Note: the PDK is modified. The flow below ran on IHP SG13G2 with a modified .lib file, in which the cells' delays, pin capacitances and power were randomly rescaled. The results are therefore not those of the original IHP SG13G2. The other PDK files (.lef, .gds, wire RC) are unchanged.

[config.mk]
export PLATFORM = ihp-sg13g2
export DESIGN_NAME = fpu
export DESIGN_NICKNAME = d
export VERILOG_FILES = /design/src/rtl/fpu_pkg.sv /design/src/rtl/fpu_lzc.sv /design/src/rtl/fpu.sv
export SDC_FILE = /design/constraint.sdc
export NUM_CORES = 1
export LEC_CHECK = 0
export BUFFER_PORTS_ARGS = -buffer_cell sg13g2_buf_2
export CAP_MARGIN = 20
export CORE_MARGIN = 22
export CORE_UTILIZATION = 40
export CTS_BUF_LIST = sg13g2_buf_16
export CTS_CLUSTER_SIZE = 6
export DETAILED_ROUTE_END_ITERATION = 16
export LIB_FILES = /design/modified/sg13g2_stdcell_typ_1p20V_25C.lib
export PLACE_DENSITY_LB_ADDON = 0.05
export REMOVE_ABC_BUFFERS = 1
export SLEW_MARGIN = 20
export SYNTH_ARGS = -nofsm -noshare
export SYNTH_HDL_FRONTEND = slang
export SYNTH_SLANG_ARGS = --single-unit
export TNS_END_PERCENT = 5
[constraint.sdc]
create_clock -name clk -period 3.85 [get_ports clk]
set_input_delay 0.385 -clock clk [delete_from_list [all_inputs] [get_ports clk]]
set_output_delay 0.385 -clock clk [all_outputs]
set_load 0.005 [all_outputs]
[src/rtl/fpu_pkg.sv]
// fpu_pkg: binary16 format constants and field layout shared by the adder.
package fpu_pkg;
  localparam int EXP_W = 5;
  localparam int FRAC_W = 10;
  localparam int BIAS = 15;
  localparam logic [15:0] QNAN = 16'h7E00;
  localparam logic [15:0] POS_INF = 16'h7C00;
  localparam logic [15:0] NEG_INF = 16'hFC00;
  typedef struct packed {
    logic sign;
    logic [EXP_W-1:0] exp;
    logic [FRAC_W-1:0] frac;
  } hp_t;
endpackage

[src/rtl/fpu_lzc.sv]
// fpu_lzc: leading-zero count of a 15-bit word; an all-zero word reports 15.
module fpu_lzc (
  input  logic [14:0] x,
  output logic [3:0]  n
);
  always_comb begin
    n = 4'd15;
    for (int i = 0; i < 15; i++)
      if (x[i]) n = 4'(14 - i);
  end
endmodule

[src/rtl/fpu.sv]
// fpu: registered binary16 adder, round-to-nearest-even, one cycle latency.
module fpu
  import fpu_pkg::*;
(
  input  logic        clk,
  input  logic        rst_n,
  input  logic [15:0] Asem,
  input  logic [15:0] Bsem,
  output logic [15:0] Rsem
);
  hp_t a, b, l, s;
  logic a_nan, b_nan, a_inf, b_inf, swap, eff_sub, st, g, r, sb, up, zero;
  logic [4:0] le, se, d, lz, lim, sh;
  logic [10:0] lm, sm, m;
  logic [12:0] sx, al;
  logic [14:0] sum, n;
  logic [3:0] cnt;
  logic [6:0] e;
  logic [16:0] rnd;
  logic [15:0] res;
  assign a = Asem;
  assign b = Bsem;
  assign a_nan = &a.exp && |a.frac;
  assign b_nan = &b.exp && |b.frac;
  assign a_inf = &a.exp && ~|a.frac;
  assign b_inf = &b.exp && ~|b.frac;
  assign swap = Bsem[14:0] > Asem[14:0];
  assign l = swap ? b : a;
  assign s = swap ? a : b;
  assign le = (l.exp == '0) ? 5'd1 : l.exp;
  assign se = (s.exp == '0) ? 5'd1 : s.exp;
  assign lm = {l.exp != '0, l.frac};
  assign sm = {s.exp != '0, s.frac};
  assign d = le - se;
  // Smaller operand carries guard/round in its two low bits; everything shifted past them is sticky.
  assign sx = {sm, 2'b00};
  assign al = sx >> d;
  assign st = |(sx & ~(13'h1fff << d));
  assign eff_sub = l.sign ^ s.sign;
  assign sum = eff_sub ? {1'b0, lm, 3'b000} - {1'b0, al, st} : {1'b0, lm, 3'b000} + {1'b0, al, st};
  fpu_lzc u_lzc (.x(sum), .n(cnt));
  assign lz = {1'b0, cnt} - 5'd1;
  assign lim = le - 5'd1;
  assign sh = (lz < lim) ? lz : lim;
  assign n = sum << sh;
  // A borrowed-in sticky leaves a nonzero remainder below the round bit, so st is re-ORed after shifting.
  assign m = sum[14] ? sum[14:4] : n[13:3];
  assign g = sum[14] ? sum[3] : n[2];
  assign r = sum[14] ? sum[2] : n[1];
  assign sb = (sum[14] ? |sum[1:0] : n[0]) | st;
  assign e = sum[14] ? {2'b00, le} + 7'd1 : {2'b00, le} - {2'b00, sh};
  assign up = g & (r | sb | m[0]);
  // Rounding on the packed {exp,frac} lets a mantissa carry bump the exponent for free.
  assign rnd = {m[10] ? e : 7'd0, m[9:0]} + {16'd0, up};
  assign zero = sum == '0;
  assign res = (a_nan || b_nan || (a_inf && b_inf && eff_sub)) ? QNAN :
               a_inf ? Asem :
               b_inf ? Bsem :
               zero ? {l.sign & s.sign, 15'd0} :
               (rnd[16:10] >= 7'd31) ? (l.sign ? NEG_INF : POS_INF) :
               {l.sign, rnd[14:0]};
  always_ff @(posedge clk or negedge rst_n)
    if (!rst_n) Rsem <= '0;
    else Rsem <= res;
endmodule

[ihp-sg13g2_excerpts/config.mk]
# From ihp-sg13g2/config.mk (excerpt)
# The design's config.mk overrides what is set with ?=.
export DONT_USE_CELLS += \
sg13g2_lgcp_1 \
sg13g2_sighold \
sg13g2_slgcp_1 \
sg13g2_dfrbp_2
export MIN_ROUTING_LAYER    ?= Metal2
export MAX_ROUTING_LAYER    ?= Metal5
[ihp-sg13g2_excerpts/tech.lef]
# From ihp-sg13g2/lef/sg13g2_tech.lef (excerpt)
LAYER Metal1
  TYPE ROUTING ;
  DIRECTION HORIZONTAL ;
  PITCH 0.42 ;
  WIDTH 0.16 ;
END Metal1
LAYER Metal2
  TYPE ROUTING ;
  DIRECTION VERTICAL ;
  PITCH 0.48 ;
  WIDTH 0.20 ;
END Metal2
LAYER Metal3
  TYPE ROUTING ;
  DIRECTION HORIZONTAL ;
  PITCH 0.42 ;
  WIDTH 0.20 ;
END Metal3
LAYER Metal4
  TYPE ROUTING ;
  DIRECTION VERTICAL ;
  PITCH 0.48 ;
  WIDTH 0.20 ;
END Metal4
LAYER Metal5
  TYPE ROUTING ;
  DIRECTION HORIZONTAL ;
  PITCH 0.42 ;
  WIDTH 0.20 ;
END Metal5
# From ihp-sg13g2/lef/sg13g2_stdcell.lef (excerpt)
SITE CoreSite
  CLASS CORE ;
  SIZE 0.48 BY 3.78 ;
END CoreSite
[ihp-sg13g2_excerpts/setRC.tcl]
# From ihp-sg13g2/setRC.tcl (excerpt)
# kohm/um and pF/um, for estimates until the routed wires are extracted.
set_layer_rc -layer Metal2 -resistance 2.53519E-03 -capacitance 1.69121E-04
set_layer_rc -layer Metal3 -resistance 1.54329E-03 -capacitance 1.82832E-04
set_layer_rc -layer Metal4 -resistance 6.31424E-04 -capacitance 1.66454E-04
set_layer_rc -layer Metal5 -resistance 6.84051E-04 -capacitance 8.57431E-05
set_wire_rc -signal -resistance 2.07259E-03 -capacitance 1.73072E-04
set_wire_rc -clock -resistance 2.48603E-03 -capacitance 1.44812E-04
[ihp-sg13g2_excerpts/modified/cells.lib]
/* Modified .lib (not the original IHP SG13G2 values) */
/* Excerpt of the modified library that the flow read. It holds, for a selection of cell families,
   the type with the most total area after synthesis of run 1. It also covers part of the worst
   setup path after synthesis of run 1. Delay tables are given for some arcs of that path, cut to
   the rows and columns near its slews and loads. Where several tables fit an arc's edges, the
   slowest sets its delay; tables that set no delay on this path are left out. The other tables are
   samples, cut to their first index points. Everything else is left out. */
/* /design/modified/sg13g2_stdcell_typ_1p20V_25C.lib (modified) */
library (sg13g2_stdcell_typ_1p20V_25C) {
  delay_model : table_lookup;
  capacitive_load_unit (1,pf);
  leakage_power_unit : "1pW";
  time_unit : "1ns";
  voltage_unit : "1V";
  input_threshold_pct_fall : 50;
  input_threshold_pct_rise : 50;
  nom_voltage : 1.2;
  output_threshold_pct_fall : 50;
  output_threshold_pct_rise : 50;
  slew_lower_threshold_pct_fall : 20;
  slew_lower_threshold_pct_rise : 20;
  slew_upper_threshold_pct_fall : 80;
  slew_upper_threshold_pct_rise : 80;
  power_lut_template (POWER_7x7ds1) {
    variable_1 : input_transition_time;
    variable_2 : total_output_net_capacitance;
  }
  lu_table_template (TIMING_DELAY_7x7ds1) {
    variable_1 : input_net_transition;
    variable_2 : total_output_net_capacitance;
  }
  cell (sg13g2_a21oi_1) {
    area : 9.072;
    cell_leakage_power : 116.767;
    pin (Y) {
      direction : "output";
      function : "!((A1*A2)+B1)";
      internal_power () {
        related_pin : "B1";
        rise_power (POWER_7x7ds1) {
          index_1 ("0.0186, 0.0966, 0.174");
          index_2 ("0.001, 0.0234, 0.039");
          values ( \
            "0.00385836, 0.00462819, 0.00455718", \
            "0.0037561, 0.00420002, 0.00428265", \
            "0.00402105, 0.00406831, 0.00417069" \
          );
        }
      }
    }
    pin (A1) {
      direction : "input";
      capacitance : 0.00331531;
    }
    pin (A2) {
      direction : "input";
      capacitance : 0.00335444;
    }
    pin (B1) {
      direction : "input";
      capacitance : 0.00316612;
    }
  }
  cell (sg13g2_a221oi_1) {
    area : 14.5152;
    pin (Y) {
      direction : "output";
      function : "!((A1*A2)+(B1*B2)+C1)";
      timing () {
        related_pin : "A2";
        timing_sense : negative_unate;
        timing_type : combinational;
        when : "(A1 * !B1 * !B2 * !C1)";
        cell_fall (TIMING_DELAY_7x7ds1) {
          index_1 ("0.0186, 0.0966, 0.174");
          index_2 ("0.001, 0.0234");
          values ( \
            "0.0369857, 0.104061", \
            "0.0592236, 0.129083", \
            "0.0750896, 0.15147" \
          );
        }
      }
    }
    pin (A1) {
      direction : "input";
      capacitance : 0.00326321;
    }
    pin (A2) {
      direction : "input";
      capacitance : 0.00330272;
    }
    pin (B1) {
      direction : "input";
      capacitance : 0.00321698;
    }
    pin (B2) {
      direction : "input";
      capacitance : 0.00332265;
    }
    pin (C1) {
      direction : "input";
      capacitance : 0.00314149;
    }
  }
  cell (sg13g2_and2_1) {
    area : 9.072;
    cell_leakage_power : 151.371;
    pin (X) {
      direction : "output";
      function : "(A*B)";
    }
    pin (A) {
      direction : "input";
      capacitance : 0.00343246;
    }
    pin (B) {
      direction : "input";
      capacitance : 0.00342376;
    }
  }
  cell (sg13g2_and4_1) {
    area : 14.5152;
    pin (X) {
      direction : "output";
      function : "(A*B*C*D)";
      timing () {
        related_pin : "C";
        timing_sense : positive_unate;
        timing_type : combinational;
        cell_rise (TIMING_DELAY_7x7ds1) {
          index_1 ("0.0186, 0.0966, 0.174");
          index_2 ("0.001, 0.0234, 0.039");
          values ( \
            "0.101758, 0.164169, 0.198009", \
            "0.122989, 0.185617, 0.219696", \
            "0.139171, 0.20266, 0.236831" \
          );
        }
      }
    }
    pin (A) {
      direction : "input";
      capacitance : 0.00319919;
    }
    pin (B) {
      direction : "input";
      capacitance : 0.00336932;
    }
    pin (C) {
      direction : "input";
      capacitance : 0.00336311;
    }
    pin (D) {
      direction : "input";
      capacitance : 0.00337385;
    }
  }
  cell (sg13g2_buf_1) {
    area : 7.2576;
    cell_leakage_power : 152.237;
    pin (X) {
      direction : "output";
      function : "A";
    }
    pin (A) {
      direction : "input";
      capacitance : 0.00271607;
    }
  }
  cell (sg13g2_buf_4) {
    area : 14.5152;
    pin (X) {
      direction : "output";
      function : "A";
      timing () {
        related_pin : "A";
        timing_sense : positive_unate;
        timing_type : combinational;
        cell_rise (TIMING_DELAY_7x7ds1) {
          index_1 ("0.0186, 0.0966");
          index_2 ("0.001, 0.0936");
          values ( \
            "0.0389745, 0.0805596", \
            "0.0619091, 0.104145" \
          );
        }
      }
    }
    pin (A) {
      direction : "input";
      capacitance : 0.00444258;
    }
  }
  cell (sg13g2_dfrbpq_1) {
    area : 48.9888;
    cell_leakage_power : 479.885;
    pin (Q) {
      direction : "output";
      function : "IQ";
      timing () {
        related_pin : "CLK";
        timing_sense : non_unate;
        timing_type : rising_edge;
        cell_rise (TIMING_DELAY_7x7ds1) {
          index_1 ("0.0186, 0.0966");
          index_2 ("0.001, 0.0234");
          values ( \
            "0.110982, 0.157305", \
            "0.137657, 0.184388" \
          );
        }
      }
    }
    pin (CLK) {
      direction : "input";
      capacitance : 0.00276968;
    }
    pin (D) {
      direction : "input";
      capacitance : 0.00141962;
    }
    pin (RESET_B) {
      direction : "input";
      capacitance : 0.00508666;
    }
    ff (IQ,IQN) {
      clear : "RESET_B'";
      clocked_on : "CLK";
      next_state : "D";
    }
  }
  cell (sg13g2_inv_1) {
    area : 5.4432;
    cell_leakage_power : 49.1425;
    pin (Y) {
      direction : "output";
      function : "!(A)";
      timing () {
        related_pin : "A";
        timing_sense : negative_unate;
        timing_type : combinational;
        cell_rise (TIMING_DELAY_7x7ds1) {
          index_1 ("0.0186, 0.0966");
          index_2 ("0.001, 0.0234, 0.039");
          values ( \
            "0.0166574, 0.0687665, 0.103791", \
            "0.0322651, 0.103177, 0.139597" \
          );
        }
      }
    }
    pin (A) {
      direction : "input";
      capacitance : 0.0026954;
    }
  }
  cell (sg13g2_mux2_1) {
    area : 18.144;
    cell_leakage_power : 302.997;
    pin (X) {
      direction : "output";
      function : "(!S*A0)+(S*A1)";
      timing () {
        related_pin : "S";
        timing_sense : negative_unate;
        timing_type : combinational;
        when : "(A0 * !A1)";
        cell_rise (TIMING_DELAY_7x7ds1) {
          index_1 ("0.0186, 0.0966");
          index_2 ("0.001, 0.0234, 0.039");
          values ( \
            "0.0947608, 0.151539, 0.187359", \
            "0.122068, 0.178931, 0.214763" \
          );
        }
      }
    }
    pin (A0) {
      direction : "input";
      capacitance : 0.0035313;
    }
    pin (A1) {
      direction : "input";
      capacitance : 0.00366345;
    }
    pin (S) {
      direction : "input";
      capacitance : 0.00641389;
    }
  }
  cell (sg13g2_nand2_1) {
    area : 7.2576;
    cell_leakage_power : 67.4338;
    pin (Y) {
      direction : "output";
      function : "!(A*B)";
    }
    pin (A) {
      direction : "input";
      capacitance : 0.0032611;
    }
    pin (B) {
      direction : "input";
      capacitance : 0.00336528;
    }
  }
  cell (sg13g2_nand4_1) {
    area : 10.8864;
    pin (Y) {
      direction : "output";
      function : "!(A*B*C*D)";
      timing () {
        related_pin : "B";
        timing_sense : negative_unate;
        timing_type : combinational;
        cell_fall (TIMING_DELAY_7x7ds1) {
          index_1 ("0.174, 0.3294, 0.6408");
          index_2 ("0.001, 0.0234");
          values ( \
            "0.0808752, 0.218116", \
            "0.0995176, 0.25678", \
            "0.125756, 0.320944" \
          );
        }
      }
    }
    pin (A) {
      direction : "input";
      capacitance : 0.00324426;
    }
    pin (B) {
      direction : "input";
      capacitance : 0.00340168;
    }
    pin (C) {
      direction : "input";
      capacitance : 0.00342285;
    }
    pin (D) {
      direction : "input";
      capacitance : 0.00338925;
    }
  }
  cell (sg13g2_nor2_1) {
    area : 7.2576;
    cell_leakage_power : 97.8497;
    pin (Y) {
      direction : "output";
      function : "!(A+B)";
      timing () {
        related_pin : "A";
        timing_sense : negative_unate;
        timing_type : combinational;
        cell_fall (TIMING_DELAY_7x7ds1) {
          index_1 ("0.0186, 0.0966, 0.174");
          index_2 ("0.001, 0.0234");
          values ( \
            "0.0133279, 0.0406295", \
            "0.0272615, 0.0653209", \
            "0.0352518, 0.0840819" \
          );
        }
      }
      internal_power () {
        related_pin : "B";
        rise_power (POWER_7x7ds1) {
          index_1 ("0.0186, 0.0966, 0.174");
          index_2 ("0.001, 0.0234, 0.039");
          values ( \
            "0.00223291, 0.00265055, 0.00265306", \
            "0.00214952, 0.00239736, 0.00243286", \
            "0.00230356, 0.00237525, 0.00239428" \
          );
        }
      }
    }
    pin (A) {
      direction : "input";
      capacitance : 0.00419614;
    }
    pin (B) {
      direction : "input";
      capacitance : 0.0040283;
    }
  }
  cell (sg13g2_o21ai_1) {
    area : 9.072;
    cell_leakage_power : 125.374;
    pin (Y) {
      direction : "output";
      function : "!((A1+A2)*B1)";
      timing () {
        related_pin : "A2";
        timing_sense : negative_unate;
        timing_type : combinational;
        cell_fall (TIMING_DELAY_7x7ds1) {
          index_1 ("0.0186, 0.0966");
          index_2 ("0.001, 0.0234");
          values ( \
            "0.0235934, 0.0802038", \
            "0.0375394, 0.101245" \
          );
        }
      }
      internal_power () {
        related_pin : "B1";
        rise_power (POWER_7x7ds1) {
          index_1 ("0.0186, 0.0966");
          index_2 ("0.001, 0.0234");
          values ( \
            "0.00215767, 0.00281199", \
            "0.00196227, 0.00251127" \
          );
        }
      }
    }
    pin (A1) {
      direction : "input";
      capacitance : 0.0034727;
    }
    pin (A2) {
      direction : "input";
      capacitance : 0.00344082;
    }
    pin (B1) {
      direction : "input";
      capacitance : 0.00330592;
    }
  }
  cell (sg13g2_or2_1) {
    area : 9.072;
    cell_leakage_power : 119.491;
    pin (X) {
      direction : "output";
      function : "(A+B)";
    }
    pin (A) {
      direction : "input";
      capacitance : 0.00244406;
    }
    pin (B) {
      direction : "input";
      capacitance : 0.00227415;
    }
  }
  cell (sg13g2_or4_1) {
    area : 14.5152;
    pin (X) {
      direction : "output";
      function : "(A+B+C+D)";
      timing () {
        related_pin : "B";
        timing_sense : positive_unate;
        timing_type : combinational;
        cell_fall (TIMING_DELAY_7x7ds1) {
          index_1 ("0.0186, 0.0966, 0.174");
          index_2 ("0.001, 0.0234");
          values ( \
            "0.154126, 0.228019", \
            "0.176673, 0.2507", \
            "0.193508, 0.268053" \
          );
        }
      }
    }
    pin (A) {
      direction : "input";
      capacitance : 0.00256197;
    }
    pin (B) {
      direction : "input";
      capacitance : 0.00247218;
    }
    pin (C) {
      direction : "input";
      capacitance : 0.00243975;
    }
    pin (D) {
      direction : "input";
      capacitance : 0.00235847;
    }
  }
  cell (sg13g2_xnor2_1) {
    area : 14.5152;
    cell_leakage_power : 153.866;
    pin (Y) {
      direction : "output";
      function : "!(A^B)";
      timing () {
        related_pin : "A";
        timing_sense : non_unate;
        timing_type : combinational;
        cell_rise (TIMING_DELAY_7x7ds1) {
          index_1 ("0.0186, 0.0966");
          index_2 ("0.001, 0.0234, 0.039");
          values ( \
            "0.0342695, 0.117441, 0.174099", \
            "0.0516208, 0.137707, 0.194594" \
          );
        }
      }
    }
    pin (A) {
      direction : "input";
      capacitance : 0.00590288;
    }
    pin (B) {
      direction : "input";
      capacitance : 0.00534273;
    }
  }
}
The following results are with the modified .lib, not the original.
; Use of the excerpt's cells after synthesis of run 1
[synth_cells_by_type]
columns = lib_cell, count, area_um2
row1 = o21ai_1, 121, 1097.7
row2 = a21oi_1, 115, 1043.3
row3 = nor2_1, 131, 950.7
row4 = mux2_1, 51, 925.3
row5 = a221oi_1, 57, 827.4
row6 = nand2_1, 110, 798.3
row7 = dfrbpq_1, 16, 783.8
row8 = buf_1, 93, 675.0
row9 = xnor2_1, 31, 450.0
row10 = nand4_1, 27, 293.9
row11 = buf_4, 19, 275.8
row12 = and2_1, 29, 263.1
row13 = or2_1, 29, 263.1
row14 = inv_1, 39, 212.3
row15 = or4_1, 10, 145.2
row16 = and4_1, 8, 116.1
row17 = types not in the excerpt (25), 424, 4975.3
row18 = all cells, 1310, 14096.3

; Worst setup path after synthesis of run 1, arc by arc
; OpenSTA, ideal clock, no wires.
[synth_launch]
path_type = in2reg
input_arrival_ns = 0.3850
[synth_arcs]
columns = lib_cell, arc, edge_in_out, input_transition_ns, output_load_pF, arc_delay_ns, out_arrival_ns
row1 = buf_4, A->X, rise->rise, 0.0000, 0.0380, 0.0501, 0.4351
row2 = nor2b_1, A->Y, rise->fall, 0.0295, 0.0059, 0.0196, 0.4547
row3 = or4_1, A->X, fall->fall, 0.0170, 0.0038, 0.1671, 0.6218
row4 = nor4_1, D->Y, fall->rise, 0.0379, 0.0034, 0.0564, 0.6782
row5 = and4_1, C->X, rise->rise, 0.0644, 0.0034, 0.1208, 0.7990
row6 = a221oi_1, A2->Y, rise->fall, 0.0309, 0.0042, 0.0503, 0.8493
row7 = buf_4, A->X, fall->fall, 0.0526, 0.0295, 0.0542, 0.9036
row8 = buf_16, A->X, fall->fall, 0.0209, 0.0731, 0.0424, 0.9460
row9 = buf_16, A->X, fall->fall, 0.0163, 0.0628, 0.0402, 0.9861
row10 = mux2_1, S->X, fall->rise, 0.0152, 0.0035, 0.1000, 1.0861
row11 = nand4_1, D->Y, rise->fall, 0.0279, 0.0065, 0.0907, 1.1768
row12 = a221oi_1, A2->Y, fall->rise, 0.0780, 0.0035, 0.1101, 1.2868
row13 = [... 10 more ...], --, --, --, --, --, --
row14 = o21ai_1, A2->Y, rise->fall, 0.0656, 0.0063, 0.0465, 2.4310
row15 = buf_2, A->X, fall->fall, 0.0351, 0.0373, 0.0647, 2.4958
row16 = nor3_1, C->Y, fall->rise, 0.0377, 0.0196, 0.1212, 2.6169
row17 = nor2_1, A->Y, rise->fall, 0.1474, 0.0138, 0.0582, 2.6751
row18 = mux2_1, S->X, fall->rise, 0.0407, 0.0102, 0.1258, 2.8009
row19 = a22oi_1, B2->Y, rise->fall, 0.0485, 0.0027, 0.0347, 2.8356
row20 = buf_1, A->X, fall->fall, 0.0377, 0.0197, 0.0589, 2.8945
row21 = nor4_2, A->Y, fall->rise, 0.0381, 0.0364, 0.1751, 3.0696
row22 = nand4_1, B->Y, rise->fall, 0.1915, 0.0042, 0.1032, 3.1728
row23 = buf_4, A->X, fall->fall, 0.0732, 0.0204, 0.0562, 3.2290
row24 = or4_1, B->X, fall->fall, 0.0177, 0.0033, 0.1614, 3.3905
row25 = nand4_1, C->Y, fall->rise, 0.0366, 0.0014, 0.0293, 3.4198
[synth_path_end]
arrival_time_ns = 3.4198
required_ns = 3.7655
slack_ns = 0.3457

The following results are with the modified .lib, not the original.
==> results by stage, run 1 <==
Logic synthesis:
- The count of warnings emitted by yosys is 1.
- Yosys attributes the largest share of cell area to o21ai_1 7.8%, a21oi_1 7.4%, nor2_1 6.7%, mux2_1 6.6%, a221oi_1 5.9%.
- The mean area per synthesized cell is 10.8 µm².
- After synthesis the cells add up to 14,100 µm².
- Synthesis instantiated 41 different standard cells from the library.
- The top cell type by area accounts for 7.79% of the synthesized area.
- In the synthesized netlist, the number of instances is 1,310.
- In this run, synthesis produced a sequential element count of 16.
- The share of synthesized area occupied by flip-flops and latches is 5.56%.
- Summed over all instances, the cell type with the most area after synthesis is o21ai_1.
- The dominant synthesized flop cell is dfrbpq_1.

Clocking:
- The TritonCTS clock tree is done.
- The number of sinks on the clock net is 16.
- Buffers inserted during clock tree synthesis total 5.
- The H-tree was split into 2 levels.
- After clock tree synthesis, the clock-pin slew on the worst setup and hold paths is 10 ps.
- Clock tree synthesis selected as its root buffer the cell buf_16.
- The clock passes through at most 2 buffers.

Routing:
- The remaining number of nets flagged by the antenna check after routing is 0.
- The total length of routed wires is 45.8 mm.
- Before antenna repair, the detailed router went through 5 iterations.
- Dividing the detail-routed wire length by the instance count gives 30.3 µm.
- Dividing the detail-routed via count by the number of cells gives 7.08.
- The via count of the routed design is 10.7k.
- The number of DRC markers in iteration 0 is 773.
- The number of remaining DRC errors is 0.

Final layout:
- In the final layout, the share of cells above drive strength 1 is 10.9%.
- The number of flip-flops under the largest register name is 16.
- The register name with the most flops is Rsem.
- The final instance area is 15,800 µm².
- The largest registers in the layout are Rsem x16.
- In the final design database the tool counted 1,547 nets.
- The number of diodes is 0.
- The core occupancy in the finished layout is 45.6%.
- The fill cell instance count of the final layout is 2,332.
- Compared with the post-synthesis result, the final layout area differs by 12.0%.

Pwr:
- The power density normalized to cell area is 309 nW/µm².
- The design internal power is 2.78 mW.
- The power share of the sequential group is 12.5%.
- The reported leakage power is 1180 nW.
- The analysis attributes to net switching a power of 2.09 mW.
- The part of the power in the clock network is 6.7%.
- The power share of the combinational group is 80.9%.
- The worst-case IR drop observed on VDD is 15.0 mV.
- The share of total power consumed by net switching is 42.9%.

STA:
- For the pin with the worst max-slew slack, the measured transition is 316 ps.
- The final worst-path cycle share is 95.5%.
- The number of max-slew violations in the final report is 0.
- The maximum clock rate is 272 MHz.
- The time the worst path needs with I/O delays and setup is 3680 ps.
- The max-fanout violation count is 0.
- Headroom to the max-slew limit came out at 87.4%.
- The number of setup violations in the final report is 0.
- The number of hold-slack violations in the final timing report is 0.

Setup path:
- Counting stages on the worst path, the most repeated cell is buf_2.
- Data on the critical path is required at its endpoint by 3840 ps.
- The delay of the slowest cell on the worst path is 240 ps.
- The worst setup path category is input pin to flip-flop.
- The worst setup path is launched from an input pin.
- The endpoint arrival time on the critical path is 3660 ps.
- STA classifies the critical path endpoint as a flip-flop.
- The master of the slowest instance on the critical path is mux4_1.
- Of all nets on the critical path, the largest fanout is 7.

Placement:
- The HPWL after detailed placement is 38.5 mm.
- The count of buffers added on input and output ports is 49.
- Routability-driven placement finished with a final weighted congestion of 0.527.
- Summing all placed instances gives a cell area of 14,900 µm².

Floorplan:
- The area of the core region is 34,700 µm².
- The die covers 53,700 µm².
- Once the floorplan was initialized, standard cells occupied 40.7% of the core.
- Measured along the x axis, the die boundary spans 232 µm.
- The floorplan has 49 rows.
- The die is 232 µm tall.
- The total I/O pin count is 50.
- For this floorplan the total number of well-tap instances is 0.

Flow run:
- The total of max-cap violations is 0.

GRT:
- Global routing consumed, over all layers together, 10.8% of the routing resources.
- The number of antenna violations at the first check in global routing is 0.
- Entering global routing, the biggest net connects 9 pins.
- The number of global-route vias before repair is 10.1k.
- The total congestion overflow is 0.
- The global-route wire length before repair is 69.5 mm.

Min path:
- The path class of the tightest hold or removal check is input pin to flip-flop.

Outcome:
- The flow ran to the end, and the final reports show no timing, DRC or antenna violations.
==> cell families after synthesis <==
| logic type | synth area share (%) |
|---|---|
| buffers and inverters | 11.3 |
| flip-flops | 5.56 |
| AND/OR/NAND/NOR | 39.1 |
| AO/OA/AOI/OAI | 29.8 |
| multiplexers | 9.41 |
| XOR/XNOR | 4.84 |
==> power by group through the flow <==
| stage | Clock (mW) | Combinational, mW | Sequential [mW] |
|---|---|---|---|
| after CTS | 0.326 | 3.66 | 0.609 |
| final | 0.324 | 3.94 | 0.608 |
| after detailed placement | 0 | 3.65 | 0.610 |
| after global placement | 0 | 3.67 | 0.612 |
| after floorplan | 0 | 2.59 | 0.611 |
| after global routing | 0.334 | 4.24 | 0.613 |
==> what timing repair did <==
item	CTS	global route
resized for setup	0	41
endpoints found under the setup margin	0	15
hold buffers	0	0
setup buffers	0	65
==> cell type report <==
type | instances | area, µm² | area share [%]
repair buffers | 339 | 2690 | 17.0
clock buffers | 5 | 227 | 1.44
flip-flops and latches | 16 | 784 | 4.96
inverters | 41 | 229 | 1.45
multi-input cells | 1110 | 11900 | 75.1
==> worst paths after layout <==
kind	from	endpoint	slack (ps)	depth (start not counted)
min in group asynchronous	rst_n	Rsem[6]	540	2
max	Asem[10]	Rsem[13]	170	37
min	Asem[15]	Rsem[15]	460	3
max in group asynchronous	rst_n	Rsem[12]	3280	2
==> cells in the mapped netlist (all sizes together) (8+ instances only) <==
master / n
buf: 143
nor2: 133
a21oi: 121
o21ai: 121
nand2: 113
nor3: 68
nand3: 66
a221oi: 57
a21o: 53
mux2: 52
a22oi: 43
inv: 41
nor4: 31
xnor2: 31
and2: 29
or2: 29
nand2b: 28
nand4: 27
nor2b: 21
or3: 20
and3: 17
dfrbpq: 16
xor2: 16
mux4: 10
or4: 10
and4: 8
==> metrics by stage <==
step                      instances  setup slack, ps  setup TNS (ps)  power (mW)  hold WS [ps]
after floorplan                1167            -3840          -58880        3.20           453
after global placement         1441            -32.1           -74.7        4.28           532
after detailed placement       1441            -64.2            -400        4.26           531
after CTS                      1446             1.51               0        4.59           459
after global routing           1511            -54.0            -123        5.19           478
final                          1511              174               0        4.87           465
==> routing by layer <==
| metal | track usage (%) | routed length (µm) | vias up |
|---|---|---|---|
| Metal5 | 0 | 15 | - |
| Metal4 | 0.398 | 3410 | 2 |
| Metal3 | 16.0 | 19300 | 489 |
| Metal2 | 28.4 | 23100 | 5050 |
| Metal1 | - | - | 5161 |
==> critical path: cells and delay by family <==
kind | cells | cell delay (ps)
AOI/OAI and AO/OA | 8 | 850
muxes | 2 | 360
buffers and inverters | 11 | 660
and+or+nand+nor | 15 | 1360
xor gates and xnor gates | 1 | 60
==> layout by cell type, fill, tap and decap left out, drive strengths merged <==
cell type / count
nand2b: 28
and4: 8
nand4: 27
and3: 17
a221oi: 57
nor4: 31
nand3: 66
a22oi: 43
or4: 10
xnor2: 31
nor2b: 21
o21ai: 121
mux4: 10
and2: 29
xor2: 16
nor2: 133
nand2: 113
or3: 20
dfrbpq: 16
a21oi: 121
inv: 41
buf: 344
nand3b: 6
a21o: 53
mux2: 52
nor3: 68
or2: 29
(Power assumes the default switching activity.)
==> run 2: changes to the inputs <==
==> constraint.sdc (replaced) <==
create_clock -name clk -period 2.94 [get_ports clk]
set_input_delay 0.294 -clock clk [delete_from_list [all_inputs] [get_ports clk]]
set_output_delay 0.294 -clock clk [all_outputs]
set_load 0.005 [all_outputs]
The following results are with the modified .lib, not the original.
==> run 2 against run 1 <==
  * The run now ends with negative setup slack unresolved
  * Clock power is 31% higher
  * Routed wire length is 4.9% higher
  * Global-route usage is 0.70 points higher
  * Critical endpoint is now Rsem[0]
  * Largest cell class unchanged
  * Largest power group unchanged
==> results by stage, run 2 (synthesis gave the netlist of run 1 again) <==
GRT:
- The number of antenna violations at the first check in global routing is 0.
- In the global route stage, overall resource usage came out at 11.5%.
- Global routing finished with a remaining overflow of 0.
- The first global-routing pass estimated 74.8 mm of wire.
- The number of global-route vias before repair is 11.7k.
- The largest net degree at the start of global routing is 9.

Clocking:
- Buffers inserted during clock tree synthesis total 5.
- The H-tree generated during clock tree synthesis spans 2 levels.
- The number of sinks on the clock net is 16.
- The clock passes through at most 2 buffers.
- The clock slew at the register clock pins of the worst setup and hold paths is 10 ps.
- The clock root buffer is buf_16.
- TritonCTS built the clock tree.

Routing:
- The remaining number of nets flagged by the antenna check after routing is 0.
- After the first detailed-routing iteration, the DRC count stood at 919.
- Summed over all nets, wire length on Metal3 after detailed routing comes to 19.7 mm.
- In the routed layout, each cell is associated on average with a via count of 6.15.
- The post-detailed-route wirelength per cell is 24.2 µm.
- The via count of the routed design is 12.2k.
- The total length of routed wires is 48.0 mm.
- After detailed routing, the number of remaining DRC violations is 0.
- Before antenna repair, the detailed router went through 5 iterations.
- The detailed-routing wirelength on Metal2 is 24.7 mm.
- Detailed routing placed a total of 3.62 mm of wire on Metal4.

Floorplan:
- In this run the core area contains 49 standard-cell rows.
- The die is 232 µm tall.
- The die width is 232 µm.
- The number of well-tap cells placed is 0.
- The floorplan step defined a die boundary enclosing 53,700 µm².
- After floorplanning, the core was sized to cover 34,700 µm².
- The initial utilization of the core area, before any placement, comes to 40.7%.
- The total I/O pin count is 50.

STA:
- After layout, the minimum clock period comes to 3360 ps.
- The worst-case headroom to the max-slew limit is 86.3%.
- The number of max-slew violations in the final report is 0.
- Setup violations remaining at the end of the flow were counted as 15.
- After layout, the worst setup slack is -420 ps.
- Setup repair after global routing could not meet its margin everywhere.
- The actual slew at the worst max-slew pin is 344 ps.
- The max-fanout violation count is 0.
- The number of hold-slack violations in the final timing report is 0.
- The maximum clock rate is 298 MHz.
- The final worst-path cycle share is 114%.

Setup path:
- Data on the critical path is required at its endpoint by 2920 ps.
- The category of the worst setup path capture point is a flip-flop.
- The critical path is of the input pin to flip-flop type.
- The cell repeated most along the worst path is buf_2.
- The endpoint arrival time on the critical path is 3340 ps.
- The worst setup path is launched from an input pin.
- Along the worst path, the maximum fanout reaches 7.
- The largest single stage delay on the critical path is 190 ps.
- For this design, the slowest cell found on the critical path is or4_1.

Pwr:
- Power spread over the standard cell area amounts to 382 nW/µm².
- The net switching power is 3.02 mW.
- In this run the static leakage power is 1010 nW.
- In this run, the combinational gates consume 83.7% of the power.
- The part of the power in the clock network is 5.7%.
- The power share of the sequential group is 10.6%.
- The share of total power consumed by net switching is 40.1%.
- The internal power of the cells totals 4.50 mW.
- The largest vdd supply drop is 7.74 mV.

Final layout:
- The area growth from synthesis to layout is 39.6%.
- The finished layout holds 1,986 standard cells, fillers aside.
- The finished cells cover 19,700 µm².
- In the final layout, the share of cells above drive strength 1 is 13.8%.
- The register with the most flip-flops in the layout has 16 of them.
- The core occupancy in the finished layout is 56.8%.
- The library cells used most frequently in the layout, excluding fill and tap cells, are 598 x buf_1, 188 x buf_2, 131 x nor2_1.
- The net count of the finished layout is 2,022.
- In the final layout, the registers with the most flip-flops are Rsem x16.
- Ranked by flip-flop count, first place goes to Rsem.
- The number of diodes is 0.
- The fill cell instance count of the final layout is 2,235.
- Leaving out fill and tap cells, the most frequent cell in the layout is buf_1.

Placement:
- The count of input and output buffers is 49.
- The congestion estimate from routability-driven global placement came to 0.551.
- The placed instances occupy a cell area of 18,900 µm².
- After detailed placement, the design holds a cell count of 1,943.
- Detailed placement finished with a half-perimeter wire length of 41.7 mm.

Outcome:
- The final reports fail on negative setup slack.
- The flow ran to the end, but the final reports show violations.

Min path:
- The worst hold path belongs to the class input pin to flip-flop.

Flow run:
- The total of max-cap violations is 0.
==> run 2: layout make-up <==
cell class                      instances  area [µm²]  share of cell area (%)
Timing Repair Buffer                  814        6570                    33.4
Sequential cell                        16         784                    3.98
Multi-Input combinational cell       1110       11900                    60.3
Inverter                               41         229                    1.16
Clock buffer                            5         227                    1.15
==> run 2: path summary, 6_finish.rpt <==
check                          from       end  slack, ps  depth (start not counted)
max in group asynchronous     rst_n   Rsem[1]       2470                          2
worst min-delay path       Asem[15]  Rsem[15]        370                          3
worst max-delay path        Asem[3]   Rsem[0]       -420                         43
min in group asynchronous     rst_n   Rsem[7]        450                          2
==> run 2: critical path, delay by kind of cell <==
family | cells | cell delay, ps
multiplexers | 1 | 130
AO/OA/AOI/OAI | 10 | 700
XOR/XNOR | 1 | 90
buffers and inverters | 17 | 870
AND/OR/NAND/NOR | 14 | 1230
==> run 2: stage by stage <==
step | setup TNS (ps) | hold WS (ps) | setup WS [ps] | power, mW
2_1_floorplan | -71980 | 362 | -4660 | 4.19
3_3_place_gp | -9250 | 440 | -649 | 6.72
3_5_place_dp | -9700 | 441 | -679 | 6.74
4_1_cts | -5940 | 372 | -414 | 7.37
5_1_grt | -9060 | 387 | -627 | 8.01
6_report | -5990 | 372 | -420 | 7.52
==> run 2: layer usage <==
layer	global-route usage [%]	share of wire, %
Metal5	0	0.0021
Metal4	0.756	7.5
Metal3	16.7	41
Metal2	30.3	51
==> run 2: power by group through the flow <==
stage | logic, mW | clock network, mW | registers, mW
after floorplan | 3.39 | 0 | 0.800
after global placement | 5.92 | 0 | 0.800
after detailed placement | 5.94 | 0 | 0.799
after CTS | 6.14 | 0.427 | 0.799
after global routing | 6.76 | 0.436 | 0.805
final | 6.30 | 0.425 | 0.798
==> run 2: timing repair <==
| item | CTS | global route |
|---|---|---|
| pin swaps | 55 | 46 |
| setup buffers | 28 | 10 |
| resized for setup | 28 | 25 |
| hold buffers | 0 | 0 |
| setup endpoints to repair | 15 | 15 |
==> run 3: changes to the inputs <==
--- a/config.mk
+++ b/config.mk
@@ -8,8 +8,8 @@
 export BUFFER_PORTS_ARGS = -buffer_cell sg13g2_buf_2
 export CAP_MARGIN = 20
 export CORE_MARGIN = 22
-export CORE_UTILIZATION = 40
-export CTS_BUF_LIST = sg13g2_buf_16
+export CORE_UTILIZATION = 45
+export CTS_BUF_LIST = sg13g2_buf_4 sg13g2_buf_8
 export CTS_CLUSTER_SIZE = 6
 export DETAILED_ROUTE_END_ITERATION = 16
 export LIB_FILES = /design/modified/sg13g2_stdcell_typ_1p20V_25C.lib
==> constraint.sdc (replaced) <==
create_clock -name clk -period 4.04 [get_ports clk]
set_input_delay 0.404 -clock clk [delete_from_list [all_inputs] [get_ports clk]]
set_output_delay 0.404 -clock clk [all_outputs]
set_load 0.005 [all_outputs]
The following results are with the modified .lib, not the original.
==> run 3 against run 2 <==
  * The run now ends clean
  * Via count shrank 14%
  * Combinational power shrank 45%
  * Hold slack gained 94 ps
  * Die area shrank 9.1%
  * Final cell count shrank 28%
  * Cell area shrank 24%
  * Sequential share of layout area grew 1.3 points
  * Sequential power shrank 27%
  * Power shrank 44%
  * Critical endpoint is now Rsem[13]
==> results by stage, run 3 (synthesis gave the netlist of run 1 again) <==
STA:
- Derived from the worst setup path, the maximum achievable clock frequency is 259 MHz.
- The worst hold slack is 466 ps.
- Headroom to the max-slew limit came out at 86.1%.
- The max-fanout violation count is 0.
- Setup violations remaining at the end of the flow were counted as 0.
- The final worst-path cycle share is 95.6%.
- The post-route setup TNS is 0 ps.
- The number of max-slew violations in the final report was 0.
- The worst path needs 3860 ps of the cycle, external delays included.
- The number of hold-slack violations in the final timing report is 0.
- At the pin with the least slew margin, the transition time is 348 ps.

Placement:
- The post-detailed-placement half-perimeter wirelength is 35.9 mm.
- The count of buffers added on input and output ports is 49.
- At the end of routability-driven placement, the weighted congestion stood at 0.543.

Setup path:
- The worst setup path is launched from an input pin.
- STA puts the critical path data required time at 4030 ps.
- The master of the slowest instance on the critical path is a221oi_1.
- The worst setup path category is input pin to flip-flop.
- The endpoint arrival time on the critical path is 3850 ps.
- The start point of the critical path is Asem[11].
- The highest fanout seen on the critical path is 7.
- The worst setup path is captured at a flip-flop.
- The largest single stage delay on the critical path is 200 ps.
- Counting stages on the worst path, the most repeated cell is a221oi_1.

Final layout:
- The number of flip-flops under the largest register name is 16.
- The post-synthesis to final-layout area growth is 5.51%.
- The number of antenna diodes in the final layout is 0.
- In the final layout, the registers with the most flip-flops are Rsem x16.
- The share of cells above drive strength 1 is 8.59%.
- The final net count is 1,456.
- The fill cell instance count of the final layout is 2,040.
- Leaving out fill and tap cells, the most frequent cells in the layout are 171 x buf_1, 131 x nor2_1, 121 x o21ai_1.
- The library cell used most frequently in the layout, excluding fill and tap cells, is buf_1.
- The footprint of the flip-flops and latches is 784 µm².
- Rsem holds more flip-flops than any other register.
- Summing all multi-input logic gate instances after layout gives 11,800 µm².

Clocking:
- Counting the buffers created by CTS gives 5.
- The tree built by TritonCTS fans out to 16 sinks.
- TritonCTS built the clock tree.
- The CTS H-tree depth is 2.
- The clock passes through at most 2 buffers.
- The clock root buffer is buf_8.
- The clock slew at the register clock pins of the worst setup and hold paths is 10 ps.

Floorplan:
- The total I/O pin count is 50.
- The die width is 221 µm.
- The die span in y is 221 µm.
- The design received a total of 0 well taps at floorplan.
- The die covers 48,800 µm².
- The standard-cell row count is 46.
- The area of the core region is 30,700 µm².
- For this configuration, the core starts out at a cell density of 45.9%.

Min path:
- The worst hold-check path type is input pin to async pin.

Pwr:
- Net switching is 44.8% of the power.
- Cell internal power was estimated by the tool at 2.32 mW.
- The reported leakage power is 986 nW.
- The largest vdd supply drop is 4.50 mV.
- The power share of the combinational group is 82.2%.
- Sequential cells account for 13.8% of the total power.
- The power density normalized to cell area is 283 nW/µm².
- The part of the power in the clock network is 4.0%.
- The total power is 4.21 mW.
- For this design the total switching power over the nets is 1.89 mW.

GRT:
- The number of antenna violations at the first check in global routing is 0.
- The global-route wire length before repair is 64.9 mm.
- The number of global-route vias before repair is 9,648.
- Global routing used 11.3% of the available tracks across all layers.
- The largest net degree at the start of global routing is 9.
- Global routing finished with a remaining overflow of 0.

Routing:
- The average vias per placed instance is 7.36.
- The remaining number of nets flagged by the antenna check after routing is 0.
- The total length of routed wires is 43.0 mm.
- The number of DRC markers in iteration 0 is 841.
- The first TritonRoute pass finished after 4 iterations.
- The post-detailed-route wirelength per cell is 30.3 µm.
- The via count of the routed design is 10.4k.
- For this run, design rule violations remaining after detail routing come to 0.

Flow run:
- The tool flagged a number of max-cap violations equal to 0.

Outcome:
- The flow ran to the end, and the final reports show no timing, DRC or antenna violations.
## run 3: timing repair
action | in CTS | in global routing
setup buffers | 0 | 38
gates resized for setup | 0 | 15
hold endpoints to repair | 0 | 0
hold buffers | 0 | 0
setup endpoints to repair | 0 | 15
## run 3: per-layer routing
layer | part of all wire [%] | GRT usage (%) | routed length [µm]
Metal4 | 8.6 | 0.748 | 3680
Metal5 | 0.15 | 0 | 64
Metal3 | 43 | 16.9 | 18300
Metal2 | 49 | 28.8 | 20900
## run 3: power by group through the flow
stage | Clock [mW] | Sequential [mW] | Combinational (mW)
after global routing | 0.177 | 0.584 | 3.70
final | 0.170 | 0.580 | 3.46
after detailed placement | 0 | 0.582 | 3.27
after CTS | 0.171 | 0.581 | 3.28
after floorplan | 0 | 0.582 | 2.47
after global placement | 0 | 0.582 | 3.28
## run 3: layout make-up
class,instances,area share (%)
Sequential cell,16,5.27
Timing Repair Buffer,248,13.1
Inverter,41,1.54
Multi-Input combinational cell,1110,79.3
Clock buffer,5,0.793
## run 3: through the flow
stage          setup WS (ps)  area, µm²  utilization (%)  instances
6_report                 179      14900             48.4       1420
4_1_cts                 86.3      14500             47.2       1382
3_5_place_dp            14.8      14400             46.8       1377
5_1_grt                -45.4      14900             48.4       1420
2_1_floorplan          -3670      12700                -       1167
3_3_place_gp            19.8      14400             46.8       1377
## run 3: worst paths after layout
check / to / slack (ps)
worst max-delay path: Rsem[13] / 180
worst min-delay path: Rsem[9] / 470
max in group asynchronous: Rsem[6] / 3450
min in group clk: Rsem[15] / 470
## run 3: worst max-delay path: cells and delay by family
family                 cells  cell delay [ps]
multiplexers               1              150
AO/OA/AOI/OAI             13             1170
AND/OR/NAND/NOR           12             1440
buffers and inverters     10              680
